## src/rtl/demux2_buf_pkg.sv

```systemverilog
// Shared datapath definitions for the 1-to-2 demultiplexer and its 2:1 mux companion.
package demux2_buf_pkg;

    // Default datapath width for the RISC-V result path.
    localparam int WIDTH_DEF = 32;

    // Default per-output buffer depth.
    localparam int DEPTH_DEF = 2;

    // Output-select encoding, shared with the 2:1 select mux.
    localparam logic SEL_OUT0 = 1'b0;
    localparam logic SEL_OUT1 = 1'b1;

    // Destination of a routed word.
    typedef enum logic {
        DEST_OUT0 = SEL_OUT0,
        DEST_OUT1 = SEL_OUT1
    } dest_e;

    // Occupancy counter width: must represent 0..depth inclusive.
    function automatic int count_width(input int depth);
        return $clog2(depth) + 1;
    endfunction

endpackage

```

## src/rtl/demux2_buf_fifo.sv

```systemverilog
// Per-destination FIFO with a registered head output.
// The head register mirrors the oldest entry while non-empty and keeps the
// last popped word once drained, so consumers see a stable value.
module demux_fifo
    import demux2_buf_pkg::*;
#(
    parameter int WIDTH = WIDTH_DEF,
    parameter int DEPTH = DEPTH_DEF
) (
    input  logic                     clk,
    input  logic                     rst_n,
    input  logic                     push,
    input  logic [WIDTH-1:0]         push_data,
    input  logic                     pop,
    output logic [WIDTH-1:0]         head_data,
    output logic                     empty,
    output logic                     full,
    output logic [$clog2(DEPTH):0]   count
);

    localparam int AW = $clog2(DEPTH);
    localparam int CW = count_width(DEPTH);

    logic [WIDTH-1:0] mem_reg [DEPTH];
    logic [AW-1:0]    wr_ptr_reg;
    logic [AW-1:0]    rd_ptr_reg;
    logic [AW-1:0]    rd_ptr_inc;
    logic [CW-1:0]    count_reg;
    logic [CW-1:0]    count_next;
    logic [WIDTH-1:0] head_reg;
    logic [WIDTH-1:0] head_next;
    logic             push_en;
    logic             pop_en;

    // Qualify requests: pushing a full FIFO or popping an empty one is a no-op.
    assign push_en    = push && !full;
    assign pop_en     = pop && !empty;
    assign rd_ptr_inc = rd_ptr_reg + 1'b1;

    assign empty     = (count_reg == '0);
    assign full      = (count_reg == CW'(DEPTH));
    assign count     = count_reg;
    assign head_data = head_reg;

    // Storage: each entry written only when the write pointer selects it.
    generate
        for (genvar gi = 0; gi < DEPTH; gi++) begin : g_entry
            // Entry gi captures push data when it is the write target.
            always_ff @(posedge clk or negedge rst_n) begin
                if (!rst_n) begin
                    mem_reg[gi] <= '0;
                end else if (push_en && (wr_ptr_reg == AW'(gi))) begin
                    mem_reg[gi] <= push_data;
                end
            end
        end
    endgenerate

    // Next head value: the following entry after a pop, the incoming word when
    // the FIFO is (or becomes) empty, otherwise unchanged.
    always_comb begin
        head_next = head_reg;
        if (pop_en) begin
            if (count_reg > CW'(1)) begin
                head_next = mem_reg[rd_ptr_inc];
            end else if (push_en) begin
                head_next = push_data;
            end
        end else if (push_en && empty) begin
            head_next = push_data;
        end
    end

    // Occupancy moves by +1 on push, -1 on pop, unchanged when both happen.
    always_comb begin
        count_next = count_reg;
        if (push_en && !pop_en) begin
            count_next = count_reg + CW'(1);
        end else if (pop_en && !push_en) begin
            count_next = count_reg - CW'(1);
        end
    end

    // Pointers, occupancy and head register; pointers wrap modulo DEPTH.
    always_ff @(posedge clk or negedge rst_n) begin
        if (!rst_n) begin
            wr_ptr_reg <= '0;
            rd_ptr_reg <= '0;
            count_reg  <= '0;
            head_reg   <= '0;
        end else begin
            if (push_en) begin
                wr_ptr_reg <= wr_ptr_reg + 1'b1;
            end
            if (pop_en) begin
                rd_ptr_reg <= rd_ptr_inc;
            end
            count_reg <= count_next;
            head_reg  <= head_next;
        end
    end

endmodule

```

## src/rtl/demux2_buf.sv

```systemverilog
// Registered 1-to-2 demultiplexer: steers each accepted word into the FIFO
// named by in_sel and presents each FIFO head to its own consumer.
module demux2_buf
    import demux2_buf_pkg::*;
#(
    parameter int WIDTH = WIDTH_DEF,
    parameter int DEPTH = DEPTH_DEF
) (
    input  logic                     clk,
    input  logic                     rst_n,
    input  logic [WIDTH-1:0]         in_data,
    input  logic                     in_sel,
    input  logic                     in_valid,
    output logic                     in_ready,
    output logic [WIDTH-1:0]         out0_data,
    output logic                     out0_valid,
    input  logic                     out0_ready,
    output logic [$clog2(DEPTH):0]   out0_count,
    output logic [WIDTH-1:0]         out1_data,
    output logic                     out1_valid,
    input  logic                     out1_ready,
    output logic [$clog2(DEPTH):0]   out1_count
);

    localparam int CW = count_width(DEPTH);

    dest_e            dest;
    logic             accept;
    logic [1:0]       push;
    logic [1:0]       pop;
    logic [1:0]       empty;
    logic [1:0]       full;
    logic [1:0]       cons_ready;
    logic [WIDTH-1:0] head [2];
    logic [CW-1:0]    cnt  [2];

    assign dest       = dest_e'(in_sel);
    assign cons_ready = {out1_ready, out0_ready};

    // Readiness depends only on the selected FIFO's registered fullness, so a
    // stalled consumer never back-pressures words bound for the other one.
    always_comb begin
        in_ready = 1'b1;
        case (dest)
            DEST_OUT0: in_ready = !full[0];
            DEST_OUT1: in_ready = !full[1];
            default:   in_ready = 1'b1;
        endcase
    end

    assign accept = in_valid && in_ready;

    generate
        for (genvar gi = 0; gi < 2; gi++) begin : g_out
            // Route the accepted word to the addressed FIFO; pop on consumer take.
            assign push[gi] = accept && (in_sel == 1'(gi));
            assign pop[gi]  = cons_ready[gi] && !empty[gi];

            demux_fifo #(
                .WIDTH (WIDTH),
                .DEPTH (DEPTH)
            ) u_fifo (
                .clk       (clk),
                .rst_n     (rst_n),
                .push      (push[gi]),
                .push_data (in_data),
                .pop       (pop[gi]),
                .head_data (head[gi]),
                .empty     (empty[gi]),
                .full      (full[gi]),
                .count     (cnt[gi])
            );
        end
    endgenerate

    assign out0_data  = head[0];
    assign out0_valid = !empty[0];
    assign out0_count = cnt[0];
    assign out1_data  = head[1];
    assign out1_valid = !empty[1];
    assign out1_count = cnt[1];

endmodule

```

## config.mk

```make
export PLATFORM = ihp-sg13g2
export DESIGN_NAME = demux2_buf
export DESIGN_NICKNAME = d
export VERILOG_FILES = /design/src/rtl/demux2_buf_pkg.sv /design/src/rtl/demux2_buf_fifo.sv /design/src/rtl/demux2_buf.sv
export SDC_FILE = /design/constraint.sdc
export NUM_CORES = 1
export LEC_CHECK = 0
export ABC_CLOCK_PERIOD_IN_PS = 1650
export BUFFER_PORTS_ARGS = -buffer_cell sg13g2_buf_2
export CORE_MARGIN = 20
export CORE_UTILIZATION = 55
export DETAILED_ROUTE_END_ITERATION = 16
export GPL_TIMING_DRIVEN = 1
export PLACE_DENSITY_LB_ADDON = 0.08
export SLEW_MARGIN = 15
export SYNTH_ARGS = -nofsm -noshare
export SYNTH_HDL_FRONTEND = slang
export SYNTH_HIERARCHICAL = 1
export SYNTH_SLANG_ARGS = --single-unit
```

## constraint.sdc

```tcl
create_clock -name clk -period 1.65 [get_ports clk]
set_clock_uncertainty 0.1 [all_clocks]
set_input_delay 0.33 -clock clk [delete_from_list [all_inputs] [get_ports clk]]
set_output_delay 0.33 -clock clk [all_outputs]
set_load 0.1 [all_outputs]
```

==> flow_summary_export.csv, run 1 <==
group,metric,value,unit
outcome,status,"complete, but fails checks",
outcome,violations,"max-fanout violations",
synth,yosys.area.top_type_share,60.8,%
floorplanning,row_count,44,
cells_and_area,fin_util,67.2,%
clock_network,cts_buffers,49,
floorplanning,start_util,56.7,%
synth,synth.ff_latch_count,200,
floorplanning,io-pin-count,109,
worst_setup_path,cp_max_fo,8,
synth,yosysWarnings,5,
power_and_ir_drop,peakVddDrop,9240,uV
synth,yosys_most_used_dff,"dfrbpq_1",
clock_network,clkTransAtPathRegs,0.03,ns
clock_network,cts_max_level,5,
floorplanning,die_y,211,um
synth,yosys-top-cells-area,"dfrbpq_1 61%, mux2_1 21%, nand2_1 5.9%",
routing,dr.first_iter.drc_count,362,
floorplanning,die_area,44600,um^2
timing,fin_tns_setup,0,ns
cells_and_area,fin_cells,916,
power_and_ir_drop,power,21600,uW
timing,tightest_slew,0.332,ns
timing,finalCritPeriodShare,94.9,%
routing,metal4_length,428,um
worst_setup_path,crit_path_end_kind,"output pin",
global_route,grt_start_max_net_pins,17,
placed_design,dpl.cell_count,859,
cells_and_area,num-fill-cells,1249,
synth,syn_area,16100,um^2
timing,drv_slew,0,
worst_setup_path,criticalPathCategory,"reg2out",
clock_network,tritoncts,"done",
timing,fmax,638,MHz
timing,finalHoldViolCount,0,
synth,synthesis.nets,726,
cells_and_area,syn2layout_area_growth,18.6,%
placed_design,port_buffers,108,
cells_and_area,nets,948,
synth,yosysMostFrequentCell,"dfrbpq_1",
routing,first_pass_iters,4,
power_and_ir_drop,p_leak,0.744,uW
clock_network,cts.path.max_buffers,3,
routing,drcViolationCount,0,
worst_setup_path,start_kind,"flop",
placed_design,post-dp-hpwl,22400,um
routing,viasPerCell,6.53,
global_route,grt_pass1_wl,47100,um
timing,finalSetupViolCount,0,
floorplanning,core_area,28400,um^2
global_route,track_usage,9.15,%
cells_and_area,drive_gt1_share,24.3,%
floorplanning,die_w,211,um
routing,ant_nets,0,
clock_network,clock_sinks,200,
run,timing.max_cap.violations,0,
synth,synth_common_cells,"200 x dfrbpq_1, 188 x mux2_1, 130 x nand2_1, 64 x a22oi_1, 18 x buf_8",
timing,drv_fanout,1,
routing,wl_metal2,15700,um
global_route,grt_pass1_vias,6606,
synth,synth.distinct_cells,26,
synth,seq_area_frac_synth,60.8,%
routing,routed_wl,30000,um
hold_path,min_path_type,"in2async",
clock_network,clk_latency,0.37,ns
cells_and_area,diodes,0,
routing,vias,5979,
placed_design,routabilityCongestion,0.518,
clock_network,cts_root_buf,"buf_8",
global_route,antenna_found_initial,0,
synth,yosys.area.top_type,"dfrbpq_1",
worst_setup_path,cp.arrival,1.14,ns
cells_and_area,largest_reg_flops,128,
synth,syn_inst,688,
timing,rsz0062_at_grt,"false",
routing,wl_per_cell,32.8,um
worst_setup_path,required,1.22,ns
synth,avgSynthCellArea,23.4,um^2
routing,dr_wl_metal3,13900,um
global_route,gr-total-overflow,0,
floorplanning,taps,0,
timing,fin_crit,1.57,ns
timing,max-slew-margin-rel,86.7,%
power_and_ir_drop,cellPowerDensity,1130,nW/um^2
==> layer usage <==
metal | vias to the layer above | share of wire [%] | track usage (%)
Metal4 | 0 | 1.4 | 0
Metal2 | 2875 | 52 | 22.3
Metal3 | 73 | 46 | 15.1
Metal1 | 3031 | - | -
Metal5 | - | 0 | 0
==> final timing paths <==
check	from	end	slack, ns	cells past startpoint
max	g_out[1].u_fifo/count[0]$_DFFE_PN0P_	in_ready	0.08	5
min	rst_n	g_out[0].u_fifo/head_data[10]$_DFFE_PN0P_	0.08	1
max reg2reg	g_out[0].u_fifo/count[0]$_DFFE_PN0P_	g_out[0].u_fifo/head_data[24]$_DFFE_PN0P_	0.10	9
min reg2reg	g_out[1].u_fifo/head_data[0]$_DFFE_PN0P_	g_out[1].u_fifo/head_data[0]$_DFFE_PN0P_	0.19	2
max in group asynchronous	rst_n	g_out[1].u_fifo/mem_reg[22]$_DFFE_PN0P_	0.82	4
min in group clk	in_data[11]	g_out[1].u_fifo/mem_reg[11]$_DFFE_PN0P_	0.08	2
==> worst max-delay path: stages, from the launching register on <==
cell	delay (ns)
dfrbpq_2	0.22
nand2b_2	0.12
inv_1	0.08
and2_1	0.10
a21oi_2	0.07
buf_4	0.18
==> area by class of cell <==
cell class              instances  area (um^2)  share of cell area [%]
repair buffers                217         2090                    10.9
flip-flops and latches        200         9800                    51.3
clock inverters                 8         43.5                   0.228
inverters                       8         50.8                   0.266
clock buffers                  49         1500                    7.87
multi-input cells             434         5620                    29.4
==> repair_timing <==
item / in CTS / in global routing
resized for setup: 0 / 2
hold buffers: 0 / 0
setup endpoints to repair: 0 / 3
setup buffers: 0 / 0
==> report_power, final <==
group	internal [uW]	switching, uW
clock network	2890	1450
logic	2660	4070
registers	9720	832
total	15300	6350
==> cell usage in the layout (no fill, tap or decap), types with 2 or more instances in the layout <==
master      n
a21oi_1     4
a22oi_1    64
and2_1      5
buf_1      62
buf_16     16
buf_2     134
buf_4       8
buf_8      46
dfrbpq_1  197
dfrbpq_2    3
inv_1      14
mux2_1    188
mux2_2      4
nand2_1   130
nand2_2     2
nand2b_1    2
nand2b_2    2
nand3_1     4
nor2_1      6
nor2_2      2
nor2b_1     3
nor3_2      2
o21ai_1     8
or2_1       2
xnor2_1     4
==> stage by stage <==
stage / instance area [um^2] / setup WS [ns] / hold WS [ns]
finish: 19100 / 0.0837 / 0.0813
global route: 19100 / 0.00194 / 0.0131
CTS: 19100 / 0.0141 / 0.0479
detailed placement: 17600 / 0.0784 / 0.180
global placement: 17600 / 0.141 / 0.175
floorplan: 16100 / 0.0723 / 0.181
==> cells by family (layout without fill, tap and decap cells) <==
kind of cell	count (synthesis)	after routing	share of synthesized area [%]
and+or+nand+nor	161	161	7.70
buffers and inverters	54	282	4.35
AOI/OAI and AO/OA	77	77	5.08
xor gates and xnor gates	4	4	0.361
DFF	200	200	60.8
muxes	192	192	21.7
No activity file was read; power rests on OpenSTA's default activity.
==> run 2: changes to the inputs <==
--- a/config.mk
+++ b/config.mk
@@ -5,10 +5,10 @@
 export SDC_FILE = /design/constraint.sdc
 export NUM_CORES = 1
 export LEC_CHECK = 0
-export ABC_CLOCK_PERIOD_IN_PS = 1650
+export ABC_CLOCK_PERIOD_IN_PS = 1800
 export BUFFER_PORTS_ARGS = -buffer_cell sg13g2_buf_2
 export CORE_MARGIN = 20
-export CORE_UTILIZATION = 55
+export CORE_UTILIZATION = 32
 export DETAILED_ROUTE_END_ITERATION = 16
 export GPL_TIMING_DRIVEN = 1
 export PLACE_DENSITY_LB_ADDON = 0.08
==> constraint.sdc (replaced) <==
create_clock -name clk -period 1.8 [get_ports clk]
set_clock_uncertainty 0.1 [all_clocks]
set_input_delay 0.36 -clock clk [delete_from_list [all_inputs] [get_ports clk]]
set_output_delay 0.36 -clock clk [all_outputs]
set_load 0.1 [all_outputs]
==> run 2 against run 1 <==
The flow still finishes with violations (max-fanout violations). Clock-buffer cell count did not move. First-iteration DRC count fell by 48%. Non-clock buffer count fell by 5. Setup slack improved by 0.030 ns.
==> flow_summary_export.csv, run 2 (synthesis results as in run 1) <==
group,metric,value,unit
outcome,status,"complete, but fails checks",
outcome,violations,"max-fanout violations",
worst_setup_path,r2r_slack,0.15,ns
placed_design,port_buffers,108,
timing,finalHoldViolCount,0,
routing,dr.first_iter.drc_count,190,
timing,fmax,593,MHz
routing,viasPerCell,6.45,
routing,routed_wl,33500,um
power_and_ir_drop,p_leak,2.02,uW
floorplanning,taps,0,
routing,wl_per_cell,36.7,um
floorplanning,die_area,69900,um^2
power_and_ir_drop,power,19800,uW
floorplanning,start_util,32.8,%
power_and_ir_drop,cellPowerDensity,1040,nW/um^2
cells_and_area,drive_gt1_share,24.1,%
placed_design,post-dp-hpwl,24700,um
floorplanning,row_count,58,
worst_setup_path,required,1.34,ns
cells_and_area,most-common-layout-cells,"199 x dfrbpq_1, 188 x mux2_1, 136 x buf_2",
cells_and_area,nets,943,
clock_network,clkTransAtPathRegs,0.03,ns
timing,drv_slew,0,
clock_network,post_cts.repair.setup_buffers,0,
routing,first_pass_iters,4,
worst_setup_path,cp_max_fo,6,
clock_network,cts.path.max_buffers,3,
clock_network,cts_root_buf,"buf_8",
timing,holdWs,0.117,ns
routing,wl_metal2,17400,um
routing,highest_layer,"Metal4",
floorplanning,die_y,264,um
global_route,grt_pass1_vias,6682,
power_and_ir_drop,peakVddDrop,15200,uV
cells_and_area,syn2layout_area_growth,18.1,%
routing,dr_wl_metal3,15800,um
routing,drcViolationCount,0,
routing,vias,5880,
timing,drv_fanout,1,
clock_network,cts_buffers,49,
floorplanning,core_area,49100,um^2
cells_and_area,layout_commonest_cell,"dfrbpq_1",
timing,tightest_slew,0.330,ns
worst_setup_path,start_kind,"flop",
routing,ant_nets,0,
placed_design,routabilityCongestion,0.496,
worst_setup_path,cp.arrival,1.23,ns
cells_and_area,diodes,0,
timing,finalCritPeriodShare,93.7,%
clock_network,cts_max_level,5,
global_route,grt_start_max_net_pins,17,
global_route,gr-total-overflow,0,
timing,fin_tns_setup,0,ns
worst_setup_path,criticalPathCategory,"reg2out",
clock_network,clock_sinks,200,
global_route,track_usage,6.41,%
worst_setup_path,crit_path_end_kind,"output pin",
clock_network,tritoncts,"done",
global_route,antenna_found_initial,0,
hold_path,min_path_type,"in2reg",
floorplanning,io-pin-count,109,
cells_and_area,fin_util,38.7,%
cells_and_area,largest_reg_flops,128,
cells_and_area,fin_cells,911,
placed_design,dpl.cell_count,854,
clock_network,clk_latency,0.37,ns
timing,max-slew-margin-rel,86.9,%
timing,finalSetupViolCount,0,
run,timing.max_cap.violations,0,
timing,fin_crit,1.69,ns
floorplanning,die_w,264,um
timing,rsz0062_at_grt,"false",
routing,metal4_length,214,um
global_route,grt_pass1_wl,50800,um
-- run 2: worst max-delay path, cell delays in order, from the launching register on --
cell      delay [ns]
dfrbpq_1        0.23
nand2b_2        0.13
inv_1           0.08
and2_1          0.10
a21oi_2         0.08
buf_2           0.23
-- run 2: path summary, 6_finish.rpt --
path | from | endpoint | cells after the start
worst max register to register | g_out[1].u_fifo/count[0]$_DFFE_PN0P_ | g_out[1].u_fifo/head_data[28]$_DFFE_PN0P_ | 9
worst max-delay path | g_out[1].u_fifo/count[0]$_DFFE_PN0P_ | in_ready | 5
min in group asynchronous | rst_n | g_out[0].u_fifo/mem_reg[10]$_DFFE_PN0P_ | 2
worst min-delay path | in_data[22] | g_out[0].u_fifo/mem_reg[54]$_DFFE_PN0P_ | 2
max in group asynchronous | rst_n | g_out[1].u_fifo/head_data[29]$_DFFE_PN0P_ | 3
worst min register to register | g_out[1].u_fifo/head_data[25]$_DFFE_PN0P_ | g_out[1].u_fifo/head_data[25]$_DFFE_PN0P_ | 2
-- run 2: per-stage QoR --
stage                     setup WS, ns  area (um^2)
after floorplan                 0.0370        16100
after global placement           0.160        17500
after detailed placement         0.123        17500
after CTS                       0.0901        19000
after global routing            0.0219        19000
final                            0.114        19000
-- run 2: per-layer routing --
metal	track usage [%]	up-vias
Metal1	-	3016
Metal2	15.1	2817
Metal3	10.9	47
Metal4	0.0124	0
Metal5	0	-
-- run 2: power by group --
group	total (uW)	internal (uW)	switching, uW
sequential	9660	8900	757
clock	4010	2650	1360
combinational	6150	2410	3740
-- run 2: what timing repair did --
item,CTS,global route
hold buffers,0,0
gates resized for setup,0,1
endpoints found under the setup margin,0,1
-- run 2: cell type report --
type                            count  area [um^2]
Fill cell                        2974        30100
Clock inverter                      8         43.5
Clock buffer                       49         1500
Sequential cell                   200         9800
Inverter                            8         50.8
Multi-Input combinational cell    434         5610
Timing Repair Buffer              212         2020
==> run 3: changes to the inputs <==
--- a/config.mk
+++ b/config.mk
@@ -7,8 +7,8 @@
 export LEC_CHECK = 0
 export ABC_CLOCK_PERIOD_IN_PS = 1800
 export BUFFER_PORTS_ARGS = -buffer_cell sg13g2_buf_2
-export CORE_MARGIN = 20
 export CORE_UTILIZATION = 32
+export CTS_BUF_LIST = sg13g2_buf_2 sg13g2_buf_4 sg13g2_buf_8
 export DETAILED_ROUTE_END_ITERATION = 16
 export GPL_TIMING_DRIVEN = 1
 export PLACE_DENSITY_LB_ADDON = 0.08
==> run 3 against run 2 <==
Final cell count up 0.11%. The flow still finishes with violations (max-fanout violations). Setup slack better by 0.078 ns. Core utilization down 0.55 points. Flip-flop and latch count unchanged. First-iteration DRC count up 20%. Hold slack better by 0.065 ns. Critical path depth up 4. Sequential share of layout area up 0.86 points. Clock-buffer cell count unchanged. Critical endpoint is now g_out[1].u_fifo/head_data[9]$_DFFE_PN0P_. Power down 3.8%.
==> flow_summary_export.csv, run 3 (synthesis results as in run 1) <==
group,metric,value,unit
outcome,status,"complete, but fails checks",
outcome,violations,"max-fanout violations",
timing,fmax,622,MHz
placed_design,place_ws,0.114,ns
worst_setup_path,path_depth,9,
placed_design,dpl.cell_count,855,
clock_network,clock_sinks,200,
worst_setup_path,slowest_delay,0.25,ns
cells_and_area,most-common-layout-cells,"199 x dfrbpq_1, 188 x mux2_1, 138 x buf_2",
clock_network,cts_max_level,5,
cells_and_area,largest_reg_flops,128,
timing,tightest_slew,0.544,ns
worst_setup_path,critPathBufInv,3,
timing,fin_crit,1.61,ns
placed_design,post-dp-hpwl,25100,um
run,timing.max_cap.violations,0,
timing,finalCritPeriodShare,89.3,%
routing,viasPerCell,6.39,
floorplanning,start_util,32.8,%
timing,max-slew-margin-rel,78.3,%
cells_and_area,drive_gt1_share,24.5,%
timing,finalSetupViolCount,0,
global_route,antenna_found_initial,0,
timing,rsz0062_at_grt,"false",
clock_network,tritoncts,"done",
routing,vias,5829,
worst_setup_path,crit_path_top_delay_cell,"o21ai_1",
floorplanning,io-pin-count,109,
floorplanning,taps,0,
clock_network,clkTransAtPathRegs,0.03,ns
timing,holdWs,0.182,ns
cells_and_area,fin_cells,912,
worst_setup_path,crit_path_end_kind,"flop",
cells_and_area,layout_commonest_cell,"dfrbpq_1",
worst_setup_path,criticalPathCategory,"reg2reg",
worst_setup_path,path_cells,"nand2b_2 -> inv_1 -> nor3_2 -> buf_1 -> or2_1 -> o21ai_1 -> buf_1 -> nand2_1 -> nand2_1",
global_route,grt_pass1_vias,6673,
routing,ant_nets,0,
timing,drv_fanout,1,
timing,finalHoldViolCount,0,
cells_and_area,syn2layout_area_growth,16.2,%
cells_and_area,diodes,0,
floorplanning,row_count,58,
clock_network,cts_root_buf,"buf_8",
clock_network,clk_latency,0.31,ns
placed_design,routabilityCongestion,0.508,
routing,wl_per_cell,36.9,um
power_and_ir_drop,peakVddDrop,10600,uV
hold_path,min_path_type,"reg2reg",
floorplanning,core_area,49000,um^2
placed_design,port_buffers,108,
floorplanning,die_y,259,um
power_and_ir_drop,power,19100,uW
global_route,gr-total-overflow,0,
global_route,track_usage,6.57,%
worst_setup_path,required,1.88,ns
worst_setup_path,crit_family,"simple AND/OR/NAND/NOR gates",
clock_network,cts_buffers,49,
timing,final.setup.worst_slack,0.192,ns
power_and_ir_drop,p_leak,2.02,uW
worst_setup_path,cp.arrival,1.69,ns
worst_setup_path,r2r_cells,9,
floorplanning,die_area,67300,um^2
worst_setup_path,cp_max_fo,6,
global_route,grt_start_max_net_pins,17,
hold_path,hold_depth,2,
power_and_ir_drop,cellPowerDensity,1020,nW/um^2
floorplanning,die_w,259,um
cells_and_area,nets,944,
routing,dr.first_iter.drc_count,228,
routing,first_pass_iters,4,
timing,fin_tns_setup,0,ns
routing,routed_wl,33700,um
global_route,grt_pass1_wl,50500,um
worst_setup_path,start_kind,"flop",
clock_network,cts.path.max_buffers,3,
routing,drcViolationCount,0,
timing,drv_slew,0,
-- run 3: worst register-to-register path, stage by stage (launching register included) --
cell and delay, ns:
dfrbpq_1 0.20, nand2b_2 0.12, inv_1 0.08, nor3_2 0.12
buf_1 0.16, or2_1 0.10, o21ai_1 0.25, buf_1 0.23
nand2_1 0.07, nand2_1 0.06
-- run 3: timing repair --
action,CTS,global route
gates resized for setup,0,1
hold buffers,0,0
endpoints found under the setup margin,0,23
setup buffers,0,0
-- run 3: routing by layer --
layer	wire length [um]	track usage (%)	share of wire (%)
Metal4	79	0	0.23
Metal2	17100	15.0	51
Metal5	0	0	0
Metal3	16500	11.6	49
-- run 3: area by class of cell --
class                      instances  area [um^2]
fill                            3002        30300
timing repair buffer             213         2050
clock buffer                      49         1160
clock inverter                     8         43.5
inverter                           8         50.8
multi-input combinational        434         5620
sequential                       200         9800
-- run 3: report_power, final --
part           internal [uW]  switching [uW]
sequential              8900             746
combinational           2410            3740
clock                   2010            1260
-- run 3: worst paths after layout --
check,slack [ns],end,startpoint
hold reg to reg,0.18,g_out[1].u_fifo/head_data[21]$_DFFE_PN0P_,g_out[1].u_fifo/head_data[21]$_DFFE_PN0P_
min in group asynchronous,0.25,g_out[0].u_fifo/mem_reg[14]$_DFFE_PN0P_,rst_n
hold / removal,0.18,g_out[1].u_fifo/head_data[21]$_DFFE_PN0P_,g_out[1].u_fifo/head_data[21]$_DFFE_PN0P_
max in group asynchronous,0.78,g_out[0].u_fifo/mem_reg[20]$_DFFE_PN0P_,rst_n
setup / recovery,0.19,g_out[1].u_fifo/head_data[9]$_DFFE_PN0P_,g_out[1].u_fifo/count[0]$_DFFE_PN0P_
setup reg to reg,0.19,g_out[1].u_fifo/head_data[9]$_DFFE_PN0P_,g_out[1].u_fifo/count[0]$_DFFE_PN0P_
-- run 3: metrics by stage --
step	util [%]	instance area [um^2]
after floorplan	-	16100
final	38.2	18700
after global routing	38.2	18700
after detailed placement	35.7	17500
after CTS	38.1	18700
after global placement	35.7	17500
